[config.mk]
export PLATFORM = ihp-sg13g2
export DESIGN_NAME = alu_result_logger
export DESIGN_NICKNAME = d
export VERILOG_FILES = /design/src/rtl/alu_result_logger_pkg.sv /design/src/rtl/alu_result_logger_alu_op_eval.sv /design/src/rtl/alu_result_logger.sv
export SDC_FILE = /design/constraint.sdc
export NUM_CORES = 1
export LEC_CHECK = 0
export ABC_AREA = 0
export BUFFER_PORTS_ARGS = -buffer_cell sg13g2_buf_1
export CAP_MARGIN = 20
export CORE_MARGIN = 25
export CORE_UTILIZATION = 55
export CTS_CLUSTER_SIZE = 4
export DETAILED_ROUTE_END_ITERATION = 7
export GPL_TIMING_DRIVEN = 0
export PLACE_DENSITY = 0.81
export SLEW_MARGIN = 20
export SYNTH_ARGS = -nofsm -noshare
export SYNTH_HDL_FRONTEND = slang
export SYNTH_SLANG_ARGS = --single-unit
[constraint.sdc]
create_clock -name clk -period 2.8 [get_ports clk]
set_input_delay 0.56 -clock clk [delete_from_list [all_inputs] [get_ports clk]]
set_output_delay 0.56 -clock clk [all_outputs]
set_load 0.05 [all_outputs]
[src/rtl/alu_result_logger_pkg.sv]
// Shared types and defaults for the ALU result logger.
//   alu_op_e       : fixed ALU opcode assignments (opcodes >= 4 evaluate as XOR)
//   logger_state_e : sequencing FSM states
// Optional readback pass is enabled by defining ALU_RESULT_LOGGER_READBACK_EN.
package alu_result_logger_pkg;

  localparam int unsigned ALU_SEL_WIDTH_DEF = 2;
  localparam int unsigned ALU_NUM_OPS_DEF   = 4;

  typedef enum logic [1:0] {
    ALU_ADD = 2'd0,
    ALU_SUB = 2'd1,
    ALU_AND = 2'd2,
    ALU_OR  = 2'd3
  } alu_op_e;

  typedef enum logic [2:0] {
    ST_IDLE  = 3'd0,
    ST_WRITE = 3'd1,
    ST_READ  = 3'd2,
    ST_DRAIN = 3'd3,
    ST_DONE  = 3'd4
  } logger_state_e;

endpackage

[src/rtl/alu_result_logger_alu_op_eval.sv]
// Combinational ALU evaluator shared by the write path and the readback check.
// Ports:
//   i_op       : opcode (0 ADD, 1 SUB, 2 AND, 3 OR, >=4 XOR)
//   i_a, i_b   : operands
//   o_result_c : combinational result, wraps modulo 2^width_p
module alu_op_eval
  import alu_result_logger_pkg::*;
#(
  parameter int unsigned width_p     = 8,
  parameter int unsigned sel_width_p = ALU_SEL_WIDTH_DEF
) (
  input  logic [sel_width_p-1:0] i_op,
  input  logic [width_p-1:0]     i_a,
  input  logic [width_p-1:0]     i_b,
  output logic [width_p-1:0]     o_result_c
);

  // Ordered checks keep narrow opcode widths well defined.
  always_comb begin
    o_result_c = i_a ^ i_b;
    if (i_op == sel_width_p'(ALU_ADD))      o_result_c = i_a + i_b;
    else if (i_op == sel_width_p'(ALU_SUB)) o_result_c = i_a - i_b;
    else if (i_op == sel_width_p'(ALU_AND)) o_result_c = i_a & i_b;
    else if (i_op == sel_width_p'(ALU_OR))  o_result_c = i_a | i_b;
  end

endmodule

[src/rtl/alu_result_logger.sv]
// Sweeps every ALU opcode over one latched operand pair and writes each result
// to consecutive addresses of a 1RW SRAM. With ALU_RESULT_LOGGER_READBACK_EN
// defined, the results are read back and compared, counting mismatches.
// Ports:
//   clk, reset           : clock, synchronous active-high reset
//   start_i              : start request, accepted only in IDLE
//   a_i, b_i, base_addr_i: operands and first address, latched on start
//   busy_o, done_o       : busy in every non-IDLE state; one-cycle done pulse
//   err_cnt_o            : saturating readback mismatch count of the last run
//   sram_*_o, sram_rd_i  : 1RW SRAM interface (read data valid one cycle later)
module alu_result_logger
  import alu_result_logger_pkg::*;
#(
  parameter int unsigned width_p      = 8,
  parameter int unsigned addr_width_p = 9,
  parameter int unsigned num_ops_p    = ALU_NUM_OPS_DEF,
  parameter int unsigned sel_width_p  = ALU_SEL_WIDTH_DEF,
  parameter int unsigned err_width_p  = 8
) (
  input  logic                    clk,
  input  logic                    reset,
  input  logic                    start_i,
  input  logic [width_p-1:0]      a_i,
  input  logic [width_p-1:0]      b_i,
  input  logic [addr_width_p-1:0] base_addr_i,
  output logic                    busy_o,
  output logic                    done_o,
  output logic [err_width_p-1:0]  err_cnt_o,
  output logic                    sram_ce_o,
  output logic                    sram_we_o,
  output logic [addr_width_p-1:0] sram_addr_o,
  output logic [width_p-1:0]      sram_wd_o,
  output logic [width_p-1:0]      sram_w_mask_o,
  input  logic [width_p-1:0]      sram_rd_i
);

  localparam logic [sel_width_p-1:0] LastK = sel_width_p'(num_ops_p - 1);

  logger_state_e           r_state;
  logic [sel_width_p-1:0]  r_k;
  logic [width_p-1:0]      r_a;
  logic [width_p-1:0]      r_b;
  logic [addr_width_p-1:0] r_base;
  logic                    r_busy;
  logic                    r_done;
  logic                    r_ce;
  logic                    r_we;
  logic [addr_width_p-1:0] r_addr;
  logic [width_p-1:0]      r_wd;

  logic [sel_width_p-1:0]  w_k_inc;
  logic [sel_width_p-1:0]  w_wr_op;
  logic [width_p-1:0]      w_wr_a;
  logic [width_p-1:0]      w_wr_b;
  logic [width_p-1:0]      w_wr_data;

  // Outputs are registered one cycle ahead, so the evaluator works on the
  // index (and operands) that will be on the bus in the next cycle.
  assign w_k_inc = r_k + sel_width_p'(1);
  assign w_wr_op = (r_state == ST_IDLE) ? '0  : w_k_inc;
  assign w_wr_a  = (r_state == ST_IDLE) ? a_i : r_a;
  assign w_wr_b  = (r_state == ST_IDLE) ? b_i : r_b;

  alu_op_eval #(
    .width_p     (width_p),
    .sel_width_p (sel_width_p)
  ) u_wr_eval (
    .i_op       (w_wr_op),
    .i_a        (w_wr_a),
    .i_b        (w_wr_b),
    .o_result_c (w_wr_data)
  );

`ifdef ALU_RESULT_LOGGER_READBACK_EN
  logic [err_width_p-1:0] r_err;
  logic [width_p-1:0]     r_exp;
  logic                   r_cmp_vld;
  logic [width_p-1:0]     w_exp;

  // Expected value for the read currently on the bus.
  alu_op_eval #(
    .width_p     (width_p),
    .sel_width_p (sel_width_p)
  ) u_exp_eval (
    .i_op       (r_k),
    .i_a        (r_a),
    .i_b        (r_b),
    .o_result_c (w_exp)
  );

  assign err_cnt_o = r_err;
`else
  logic w_unused_rd;

  assign w_unused_rd = ^sram_rd_i;
  assign err_cnt_o   = '0;
`endif

  // Sequencer: state, index and all bus outputs in one registered process.
  always_ff @(posedge clk) begin
    if (reset) begin
      r_state   <= ST_IDLE;
      r_k       <= '0;
      r_a       <= '0;
      r_b       <= '0;
      r_base    <= '0;
      r_busy    <= 1'b0;
      r_done    <= 1'b0;
      r_ce      <= 1'b0;
      r_we      <= 1'b0;
      r_addr    <= '0;
      r_wd      <= '0;
`ifdef ALU_RESULT_LOGGER_READBACK_EN
      r_err     <= '0;
      r_exp     <= '0;
      r_cmp_vld <= 1'b0;
`endif
    end else begin
`ifdef ALU_RESULT_LOGGER_READBACK_EN
      // Compare the previous read while the next one issues.
      if (r_cmp_vld && (sram_rd_i != r_exp) && (r_err != '1)) begin
        r_err <= r_err + err_width_p'(1);
      end
`endif
      case (r_state)
        ST_IDLE: begin
          if (start_i) begin
            r_state <= ST_WRITE;
            r_k     <= '0;
            r_a     <= a_i;
            r_b     <= b_i;
            r_base  <= base_addr_i;
            r_busy  <= 1'b1;
            r_ce    <= 1'b1;
            r_we    <= 1'b1;
            r_addr  <= base_addr_i;
            r_wd    <= w_wr_data;
`ifdef ALU_RESULT_LOGGER_READBACK_EN
            r_err     <= '0;
            r_cmp_vld <= 1'b0;
`endif
          end
        end

        ST_WRITE: begin
          if (r_k == LastK) begin
            r_k  <= '0;
            r_we <= 1'b0;
`ifdef ALU_RESULT_LOGGER_READBACK_EN
            r_state <= ST_READ;
            r_addr  <= r_base;
`else
            r_state <= ST_DONE;
            r_ce    <= 1'b0;
            r_done  <= 1'b1;
`endif
          end else begin
            r_k    <= w_k_inc;
            r_addr <= r_base + addr_width_p'(w_k_inc);
            r_wd   <= w_wr_data;
          end
        end

`ifdef ALU_RESULT_LOGGER_READBACK_EN
        ST_READ: begin
          r_exp     <= w_exp;
          r_cmp_vld <= 1'b1;
          if (r_k == LastK) begin
            r_state <= ST_DRAIN;
            r_k     <= '0;
            r_ce    <= 1'b0;
          end else begin
            r_k    <= w_k_inc;
            r_addr <= r_base + addr_width_p'(w_k_inc);
          end
        end

        ST_DRAIN: begin
          r_cmp_vld <= 1'b0;
          r_state   <= ST_DONE;
          r_done    <= 1'b1;
        end
`endif

        ST_DONE: begin
          r_state <= ST_IDLE;
          r_done  <= 1'b0;
          r_busy  <= 1'b0;
        end

        default: begin
          r_state <= ST_IDLE;
          r_k     <= '0;
          r_busy  <= 1'b0;
          r_done  <= 1'b0;
          r_ce    <= 1'b0;
          r_we    <= 1'b0;
        end
      endcase
    end
  end

  assign busy_o        = r_busy;
  assign done_o        = r_done;
  assign sram_ce_o     = r_ce;
  assign sram_we_o     = r_we;
  assign sram_addr_o   = r_addr;
  assign sram_wd_o     = r_wd;
  assign sram_w_mask_o = '1;

endmodule

Word-level counts from Yosys, hierarchy flattened
Cells that the tools add are included.
- equal/unequal tests: 9
- reduce and logical (&&, ||, !) cells: 10
- muxes and demuxes: 25
- bitwise operators: 6
- $add $sub $neg: 4
- operators with widths (kind ; count):
    8-bit 2-to-1 mux ; 8
    9-bit 2-to-1 mux ; 2
    9-bit one-hot mux with 2 select lines ; 1
    8-bit one-hot mux with 2 select lines ; 1
    2-bit AND reduction ; 5
    9-bit by 2-bit adder with 9-bit output ; 1
    8-bit adder ; 1
    8-bit AND ; 1
    8-bit OR ; 1
    8-bit subtractor ; 1
    8-bit bitwise XOR ; 1
    2-bit == test (second input constant) ; 3
    2-bit 2-to-1 mux ; 3
    3-bit 2-to-1 mux ; 2
    2-bit != test (second input constant) ; 3
    2-bit one-hot mux with 3 select lines ; 1
    3-bit one-hot mux with 2 select lines ; 1
    3-bit AND reduction ; 2
    1-bit one-hot mux with 2 select lines ; 2
    3-bit by 1-bit == test with 1-bit output (second input constant) ; 1
    3-bit == test (second input constant) ; 1
    3-bit zero test ; 1
    1-bit 2-to-1 mux ; 3
    1-bit inverter ; 3
    other kinds (5) ; 5
- flip-flop bits (word level): 50
- output and inout bits: 37
- bits of input ports: 36

Longest topological paths before layout
Gate-level depths: netlist (run 1).
- word-level depth: 9
- mapped depth: 13

Cells and area by module
Synthesis (run 1) repeated with hierarchy kept, for this count alone.
- cell total of the unflattened synthesis: 440
- area, all modules: 6096.1 µm²
- by module, submodules not included (module ; times used ; seq. area each (µm²) ; area an instance (µm²) ; cells an instance):
    alu_result_logger ; 1 ; 2400.5 ; 4730.1 ; 301
    alu_op_eval ; 1 ; 0.0 ; 1366.0 ; 139

Least setup slack after synthesis (run 1)
Ideal clock, no wire load.
- path type: input to register
- start: in a_i[0]
- end: reg r_wd[7] (netlist: sram_wd_o[7])
- stages on the path: 11
- path buffers: 1
- path slack: 794 ps
- data arrival time: 1885 ps
- cell sequence: and2_1 mux2_1 buf_8 nand2_2 a221oi_1 a21o_1 a221oi_1 or3_2 a21oi_2 mux2_1 or3_1
- longest elaborated chain between the ends: 6
- elaborated cells on any way between the ends: 8
- those cells by class: 2 x add/sub; 6 x mux
- ends and longest elaborated chain (item ; RTL line ; text):
    start, declared ; alu_result_logger.sv:23 ; input logic [width_p-1:0] a_i,
    8-bit 2-to-1 mux * ; alu_result_logger.sv:61 ; assign w_wr_a = (r_state == ST_IDLE) ? a_i : r_a;
    8-bit subtractor ; alu_result_logger_alu_op_eval.sv:22 ; else if (i_op == sel_width_p'(ALU_SUB)) o_result_c = i_a - i_b;
    8-bit 2-to-1 mux ; alu_result_logger_alu_op_eval.sv:22 ;
    8-bit 2-to-1 mux * ; alu_result_logger_alu_op_eval.sv:21 ; if (i_op == sel_width_p'(ALU_ADD)) o_result_c = i_a + i_b;
    8-bit 2-to-1 mux (on tied branches) ; alu_result_logger.sv:146, alu_result_logger.sv:127 ;
    8-bit one-hot mux with 2 select lines * ; alu_result_logger.sv:125 ; case (r_state)
    end signal, assigned ; alu_result_logger.sv:137 ; r_wd <= w_wr_data;
    end signal, assigned ; alu_result_logger.sv:160 ; r_wd <= w_wr_data;
    end, declared ; alu_result_logger.sv:49 ; logic [width_p-1:0] r_wd;
Mark *: on every way between the ends. The rest lies on a longest branch, timed or not. The select of a mux whose other input is x is not followed.
A chain may end at the register's enable or synchronous reset.

Worst setup path in the final report (run 1)
- start: reg r_state[2]
- end: reg r_wd[7] (netlist: sram_wd_o[7])
- longest elaborated chain between the ends: 9
- elaborated cells on any way between the ends: 25
- those cells by class: 2 x add/sub; 6 x eq/ne; 10 x mux; 3 x bitwise; 4 x reduce/logical
- ends and longest elaborated chain (item ; RTL line ; text):
    start, declared ; alu_result_logger.sv:39 ; logger_state_e r_state;
    start signal, assigned ; alu_result_logger.sv:102 ; r_state <= ST_IDLE;
    start signal, assigned ; alu_result_logger.sv:128 ; r_state <= ST_WRITE;
    start signal, assigned ; alu_result_logger.sv:153 ; r_state <= ST_DONE;
    branches (longest 9 deep; another with 8-bit subtractor) ; -- ;
Parallel ways; which one is timed is not known. The select of a mux whose other input is x is not followed.

==> results list, run 1 <==
- Outcome: finished, final reports clean
* Starting DRT DRC Count: 360
* Slew @ Worst Pin: 306 ps
- In this run the tightest slew margin relative to its limit is 87.8%.
- The initial antenna violation count was 0.
- Of the cells placed in the final design, the portion with a size suffix greater than 1 is 3.94%.
- Most common cell in the netlist: sg13g2_nand2_1
* Clock latency at the later pin of the worst-skew pair: 240 ps
- In the synthesized netlist, the number of instances is just under 500.
* Final hold viol count: 0
* Number of buffers on the longest clock path: 2
- The commonest cells after synthesis are 107 x sg13g2_nand2_1, 60 x sg13g2_a21oi_1, 49 x sg13g2_dfrbpq_1, 46 x sg13g2_buf_1, 40 x sg13g2_o21ai_1.
* Dominant cells by area after synthesis: sg13g2_dfrbpq_1 37%, sg13g2_nand2_1 12%, sg13g2_a21oi_1 8.5%, sg13g2_o21ai_1 5.6%, sg13g2_buf_1 5.2%
- The floorplan step set the die width to 158 µm.
- The synthesized design contains 49 register bits.
- Across the run, the number of max-cap violations was 0.
- Clock slew seen by the registers of the worst setup and hold paths: 50 ps
* Post-detailed-route wirelength per cell: 23.4 µm
- Clock tree synthesis found a total of 49 sinks.
- Buffers on Ports: 46
- GRT Util Overall: 8.47%
- Counting distinct cell types in the post-synthesis netlist gives 35.
- Ys Warns: 1
- Vias: 3685
- Buffer count from post-CTS setup fixing: 0
* Total wire length after detailed routing: 14800 µm
- Inserted Clock Buffers: 9
* Largest stage delay on the critical path: 270 ps
- On the final layout, the worst clock skew is 5.44 ps.
- Cell at the slowest stage of the critical path: sg13g2_a221oi_1
* Total Nets Final: 666
- Synth Cell Area: 6440 µm²
- Filler-free cell count of the finished design: 635
- Once the floorplan was initialized, standard cells occupied 56.6% of the core.
* Root Buffer Master: sg13g2_buf_4
- Number of max-fanout violations in the final report: 0
- Sum of negative setup slack: 0 ps
* Standard-cell rows: 28
- 73 I/O pins were placed.
* Internal power contribution: 1280 µW
* Post-route DRC violation count: 0
- Via-to-Cell Ratio: 5.80
* Worst Min Path Start: sram_addr_o[7]
- Count of hold buffers inserted by post-cts repair: 0
- CTS H-Tree Depth: 3
- Most used flip-flop cell after synthesis: sg13g2_dfrbpq_1
- Seq/Total Area, Yosys: 37.3%
* First-pass GRT wire length: roughly 23000 µm
* Relative area change from synthesis to final layout: 17.8%
* Via count of the first global-routing pass: around 3700
* Static Leakage: 0.263 µW
* Endpoints failing setup: 0
- List of cells traversed by the critical path: buf_8 -> or2_2 -> buf_8 -> buf_1 -> mux2_2 -> nor2_1 -> a221oi_1 -> a21o_1 -> a221oi_1 -> or3_2 -> a21oi_2 -> mux2_1 -> or3_1
* Share of total power consumed by net switching: 26.9%
- Setup slack closes at 558 ps.
* Part of the total power dissipated in combinational logic: between 20% and 30%
* CORE AREA: ~11000 µm²
- Number of cells in the design after placement: 619
- Worst path arrival time: 2370 ps
- Counting cells, the worst reg-to-reg path comes to 13.
* Peak clock frequency supported by timing: 0.446 GHz
* Power density of the placed cells: 231 nW/µm²
- Each instance of the synthesized netlist takes up on average 13.3 µm².
- The detail route stage leaves a number of antenna-violating nets equal to 0.
* Number of fill cells: 630
- The number of slew-limit violations in the final report was 0.
- By startpoint and endpoint, the worst setup path is classified as flip-flop to flip-flop.
- Slack of the worst reg-to-reg path: 560 ps
- The path with the worst hold slack has its endpoint at sram_addr_o[7].
- Startpoint type of the worst setup path: flip-flop
- Summed over all nets, the switching power comes to 472 µW.
- Sequential power share: 58.6%
- Detailed-router iteration count before antenna repair: 4
- The floorplan step defined a die boundary enclosing 25000 µm².
- The worst register-to-register path begins at r_state[2].
* Min-delay worst type: flip-flop to flip-flop
* Maximum VDD drop: ~0.0034 V
* N_taps: 0
- After synthesis, the largest area contributor takes up 37.3% of total cell area.
- After layout, the minimum clock period comes to between 2000 and 2500 ps.
- The congestion estimate from routability-driven global placement came to 0.491.
- Worst-path maximum fanout: 8
- The worst setup path is captured at a flip-flop.
- In this run the critical register-to-register path is captured at sram_wd_o[7].
- Prior to clock tree synthesis, the placed netlist has a worst setup slack of around 540 ps.
* Final Cycle Share: 80.1%
* CTS tree: built
* Number of instances on the worst hold path: 2
* RSZ-0062 raised after global routing: no
- The clock network burns 16.9% of the power.
- Global routing finished with a remaining overflow of 0.
* Total of cells resized after clock tree synthesis: 0
- The floorplan step set the die height to 158 µm.
* Inserted Diodes: 0
* Critical Path RT: 2930 ps
* Largest net degree at the start of global routing: 9
- Post-synth top area cell: sg13g2_dfrbpq_1
* Post-DP HPWL: 12200 µm
[state kept, by name, summed over array words and instances (netlist names)]
name         flops
r_k              2
sram_addr_o      9
r_a              8
r_b              8
done_o           1
sram_wd_o        8
r_base           9
r_state          2
sram_we_o        1
busy_o           1
[kinds of logic (layout without fill, tap and decap cells)]
| family | Yosys count | after routing | share of synthesized area [%] |
|---|---|---|---|
| AND/OR/NAND/NOR | 206 | 206 | 26.1 |
| multiplexers | 12 | 12 | 3.44 |
| AO/OA/AOI/OAI | 124 | 124 | 19.1 |
| other | 2 | 65 | 0.226 |
| buffers and inverters | 68 | 156 | 8.74 |
| flip-flops | 49 | 49 | 37.3 |
| XOR/XNOR | 23 | 23 | 5.19 |
[worst max-delay path by stage]
stage                         to  slack (ps)        from
floorplan           sram_wd_o[7]         790      a_i[0]
global placement    sram_wd_o[7]         560      a_i[0]
detailed placement  sram_wd_o[7]         540      a_i[0]
CTS                 sram_wd_o[7]         570  r_state[2]
global route        sram_wd_o[7]         410  r_state[2]
finish              sram_wd_o[7]         560  r_state[2]
[worst max-delay path: cells and delay by family (launching register included)]
kind	cells	cell delay (ps)
compound gates	4	660
buf+inv	3	350
flops	1	190
mux	2	390
simple gates	4	560
[placed cells by master (no fill, tap or decap), types with 5 or more instances in the layout]
cell type / netlist / layout
sg13g2_buf_1: 46 / 118
sg13g2_nand2_1: 107 / 107
sg13g2_a21oi_1: 60 / 60
sg13g2_tiehi: 1 / 57
sg13g2_dfrbpq_1: 49 / 49
sg13g2_o21ai_1: 40 / 40
sg13g2_nor2_1: 31 / 31
sg13g2_inv_1: 15 / 22
sg13g2_xnor2_1: 14 / 14
sg13g2_nor3_1: 14 / 14
sg13g2_a221oi_1: 11 / 11
sg13g2_buf_4: 2 / 11
sg13g2_nand2b_1: 11 / 11
sg13g2_and2_1: 10 / 10
sg13g2_mux2_1: 10 / 10
sg13g2_nand3_1: 9 / 9
sg13g2_xor2_1: 9 / 9
sg13g2_tielo: 1 / 8
sg13g2_a21o_1: 6 / 6
sg13g2_nor2b_1: 6 / 6
sg13g2_buf_8: 5 / 5
sg13g2_a22oi_1: 5 / 5
sg13g2_and3_1: 5 / 5
[metal layers]
metal	wire (µm)	global-route usage, %	vias to the layer above
Metal4	1080	0.409	6
Metal1	-	-	1880
Metal5	69	0.101	-
Metal3	6300	12.5	168
Metal2	7390	22.0	1631
[metrics by stage]
stage / total power, µW / area (µm²) / utilization (%) / hold WS [ps]
final: 1750 / 7580 / 66.6 / 298
after CTS: 1760 / 7580 / 66.6 / 299
after global routing: 1840 / 7580 / 66.6 / 322
after global placement: 1440 / 7230 / 63.5 / 281
after floorplan: 1350 / 6890 / - / 278
after detailed placement: 1460 / 7420 / 65.2 / 284
[area by class of cell]
class | instances | area, µm² | area share, %
multi-input cells | 365 | 3460 | 45.6
tie cells | 65 | 472 | 6.22
plain buffers | 53 | 481 | 6.34
repair buffers | 72 | 523 | 6.89
flip-flops and latches | 49 | 2400 | 31.7
clock buffers | 9 | 131 | 1.72
clock inverters | 7 | 38.1 | 0.502
inverters | 15 | 81.6 | 1.08
[power groups by stage]
stage | logic (µW) | clock network, µW | registers, µW
2_1_floorplan | 270 | 0 | 1080
3_5_place_dp | 422 | 0 | 1040
6_report | 429 | 297 | 1030
4_1_cts | 423 | 305 | 1030
3_3_place_gp | 399 | 0 | 1040
5_1_grt | 473 | 340 | 1030
(Power assumes the default switching activity.)
==> inputs of run 2 (changes only) <==
- CORE_UTILIZATION: 55 -> 52
- clock period: 2.8 -> 1.9 ns (I/O delays scaled with it)
==> run 2 against run 1 <==
Compared with the run above:
- the flow now finishes with violations (setup timing)
- count of clock-buffer cells in the layout stayed put
- first-iteration DRC count up 17%
- routed wire length up 6.0%
- clock skew up 0.65 ps
- utilization down 2.4 points
- clock power increased by 45%
- combinational power rose by 57%
- global-route usage shrank 0.13 points
- worst hold slack improved by 1.1 ps
- register-to-register slack got worse by 650 ps
- final area up 2.5%
- sequential share of layout area down 0.72 points
- largest power group unchanged
- highest routed layer unchanged
==> results list, run 2 (synthesis gave the netlist of run 1 again) <==
- The starting density of the core was 53.2% (-3.4 points).
- Startpoint type of the worst setup path: flip-flop
- The Metal2 routing resource usage after global routing was 21.2% (-0.80 points).
- Total routed wire length on the Metal2 layer: 7580 µm (+2.6%)
- The height of the die came to 161 µm (+1.9%).
- Peak clock frequency supported by timing: 0.502 GHz (+13%)
- Endpoint class of the critical path: flip-flop
- Via count of the first global-routing pass: 3681 (+0.33%)
- The clock latency of the later-clocked register in the worst-skew pair was 240 ps (about the same).
* Number of max-cap violations: 0 (unchanged)
- CTS placed an instance of sg13g2_buf_4 at the clock tree root.
* Worst path arrival time: 2120 ps (-250 ps)
- Share of total power consumed by net switching: 27.0% (+0.15 points)
* Stages on worst setup path: 13 (unchanged)
- GRT Util Overall: 8.34% (-0.13 points)
- The net switching power is 709 µW (+50%).
- Among the stages of the critical path, the cell type that occurs most often is sg13g2_a221oi_1.
* Sum of Metal3 wire segment lengths after detailed routing: 6640 µm (+5.4%)
- Overflow left after global routing: 0 (unchanged)
- The top cell types in the final layout, fill and taps aside, are 126 x sg13g2_buf_1, 107 x sg13g2_nand2_1, 57 x sg13g2_a21oi_1, 57 x sg13g2_tiehi, 47 x sg13g2_dfrbpq_1.
- Standard-cell rows: 29 (+3.6%)
- The cell-internal power is 1910 µW (+49%).
- The final setup violation count was 3 (+3).
- List of cells traversed by the critical path: or2_2 -> buf_8 -> buf_16 -> mux2_2 -> nor2_2 -> a221oi_1 -> buf_2 -> a21o_1 -> a221oi_1 -> or3_2 -> a21oi_2 -> mux2_1 -> or3_1
* RSZ-0062 raised after global routing: yes
- The length in cells of the worst reg-to-reg path came to 13 (unchanged).
- Inserted Diodes: 0 (unchanged)
- Fraction of layout instances using a drive strength above 1: 6.29% (+2.4 points)
- Cell family with the largest share of critical-path delay: simple AND/OR/NAND/NOR gates
- The weighted congestion at the end of routability-driven global placement was 0.509 (+3.5%).
- The final worst-path setup slack was -91.5 ps (-650 ps).
* Critical Path RT: 2030 ps (-900 ps)
* Placed cell areas: 7420 µm² (unchanged)
* Total wire length after detailed routing: 15700 µm (+6.0%)
- The area of the core is 12100 µm² (+6.3%).
* N_taps: 0 (unchanged)
- The worst max-slew margin expressed relative to the limit is 86.7% (-1.1 points).
- Metal3 Resource Use GR: 12.5% (-0.055 points)
* Worst path bufs/invs: 3 (unchanged)
- The fraction of Metal4 tracks used by global routing was 0.801% (+0.39 points).
- The number of port buffers came to 46 (unchanged).
* First-pass GRT wire length: 24400 µm (+3.9%)
* Clock power frac: 16.5% (-0.4 points)
- Static Leakage: 0.304 µW (+15%)
* CTS Sinks: 49 (unchanged)
- The combinational share of power was 25.7% (+1.2 points).
- The mean routed wirelength per cell came to 24.1 µm (+3.2%).
- Post-route DRC violation count: 0 (unchanged)
- The largest individual stage delay along the critical path comes from the cell sg13g2_dfrbpq_2.
- Largest net degree at the start of global routing: 9 (unchanged)
* Layer with the highest usage: Metal2
- Sequential power share: 57.8% (-0.8 points)
- Minimum period implied by the final worst setup slack: 1990 ps (-250 ps)
* Worst-path maximum fanout: 6 (-2)
- Failing checks: setup timing
- Area of all placed cells without fillers: 7770 µm² (+2.5%)
- Slew @ Worst Pin: 333 ps (+27.6 ps)
- Vias: 3774 (+2.4%)
- I/O Pins: 73 (unchanged)
- The width of the chip is 161 µm (+1.9%).
- TritonCTS built the clock tree.
- The min-delay analysis places its worst path in the category flip-flop to flip-flop.
* Power density of the placed cells: 337 nW/µm² (+46%)
- The delay of the slowest cell on the worst path is 230 ps (-40 ps).
- Initial antenna violation count: 0 (unchanged)
- Critical path type: flip-flop to flip-flop
* Outcome: finished, violations left
- Most frequent standard cell in the layout excluding fill and tap cells: sg13g2_buf_1
* Post-DP HPWL: 12400 µm (+1.7%)
* Detailed-router iteration count before antenna repair: 4 (unchanged)
* Clock slew seen by the registers of the worst setup and hold paths: 50 ps (about the same)
* Final hold viol count: 0 (unchanged)
- The largest vdd supply drop is 0.00466 V (+37%).
- Via-to-Cell Ratio: 5.79 (-0.26%)
- Starting DRT DRC Count: 421 (+17%)
- Inserted Clock Buffers: 9 (unchanged)
- The number of slew-limit violations in the final report is 0 (unchanged).
* Number of max-fanout violations in the final report: 0 (unchanged)
- The Metal4 layer wire length in the routed design came to 1460 µm (+36%).
* Final Cycle Share: 105% (+25 points)
* Die Outline Area: 26000 µm² (+3.9%)
- Number of instances on the worst hold path: 2 (unchanged)
* Post-route antenna net violation count: 0 (unchanged)
* Final standard cell utilization of the core: 64.2% (-2.4 points)
- The number of nets in the finished design was 683 (+2.6%).
- Worst Skew: 6.09 ps (+0.653 ps)
- The clock tree buffer depth was 2 (unchanged).
- Compared with the post-synthesis result, the final layout area differs by 20.8%.
- CTS H-Tree Depth: 3 (unchanged)
run 2: cell types whose count changed in the layout (fill, tap and decap cells not counted), sizes merged:
cell,previous run,this run
buf,134,151
run 2: repair_timing:
item / CTS / global route
endpoints found under the setup margin: 21 / 30
gates cloned: 0 / 0
setup buffers: 17 / 6
hold buffers: 0 / 0
gates resized for setup: 13 / 8
pin swaps: 13 / 16
run 2: layout make-up:
type / instances / area (µm²)
Clock buffer: 9 / 131
Sequential cell: 49 / 2400
Inverter: 15 / 81.6
Tie cell: 65 / 472
Clock inverter: 7 / 38.1
Fill cell: 654 / 4330
Multi-Input combinational cell: 365 / 3480
Timing Repair Buffer: 91 / 731
Buffer: 51 / 434
run 2: final timing paths:
kind | end | start | slack [ps]
max reg2reg | sram_wd_o[7] | r_state[2] | -90
min | sram_addr_o[4] | sram_addr_o[4] | 300
max | sram_wd_o[7] | r_state[2] | -90
min reg2reg | sram_addr_o[4] | sram_addr_o[4] | 300
run 2: power by group through the flow:
stage,Combinational [µW],Clock (µW),Sequential (µW)
global route,736,490,1520
floorplan,398,0,1600
global placement,588,0,1530
CTS,661,446,1510
detailed placement,626,0,1530
finish,673,432,1520
run 2: worst register-to-register path: stages (launching register included):
cell and delay (ps):
sg13g2_dfrbpq_2 230, sg13g2_or2_2 170, sg13g2_buf_8 90, sg13g2_buf_16 70, sg13g2_mux2_2 170, sg13g2_nor2_2 40, sg13g2_a221oi_1 160, sg13g2_buf_2 130
sg13g2_a21o_1 140, sg13g2_a221oi_1 100, sg13g2_or3_2 210, sg13g2_a21oi_2 70, sg13g2_mux2_1 170, sg13g2_or3_1 140
run 2: stage by stage:
| step | setup TNS, ps | worst slack (ps) | hold WS [ps] | instances | power [µW] |
|---|---|---|---|---|---|
| after detailed placement | -3750 | -314 | 287 | 619 | 2160 |
| final | -197 | -91.5 | 299 | 652 | 2620 |
| after global routing | -504 | -156 | 287 | 652 | 2750 |
| after CTS | -65.3 | -47.2 | 296 | 651 | 2620 |
| after floorplan | 0 | 66.1 | 278 | 547 | 1990 |
| after global placement | -154 | -154 | 283 | 593 | 2120 |
run 2: per-layer routing:
metal   up-vias  share of wire (%)
Metal1     1911                  -
Metal2     1641                 48
Metal3      218                 42
Metal4        4                9.3
Metal5        -               0.24
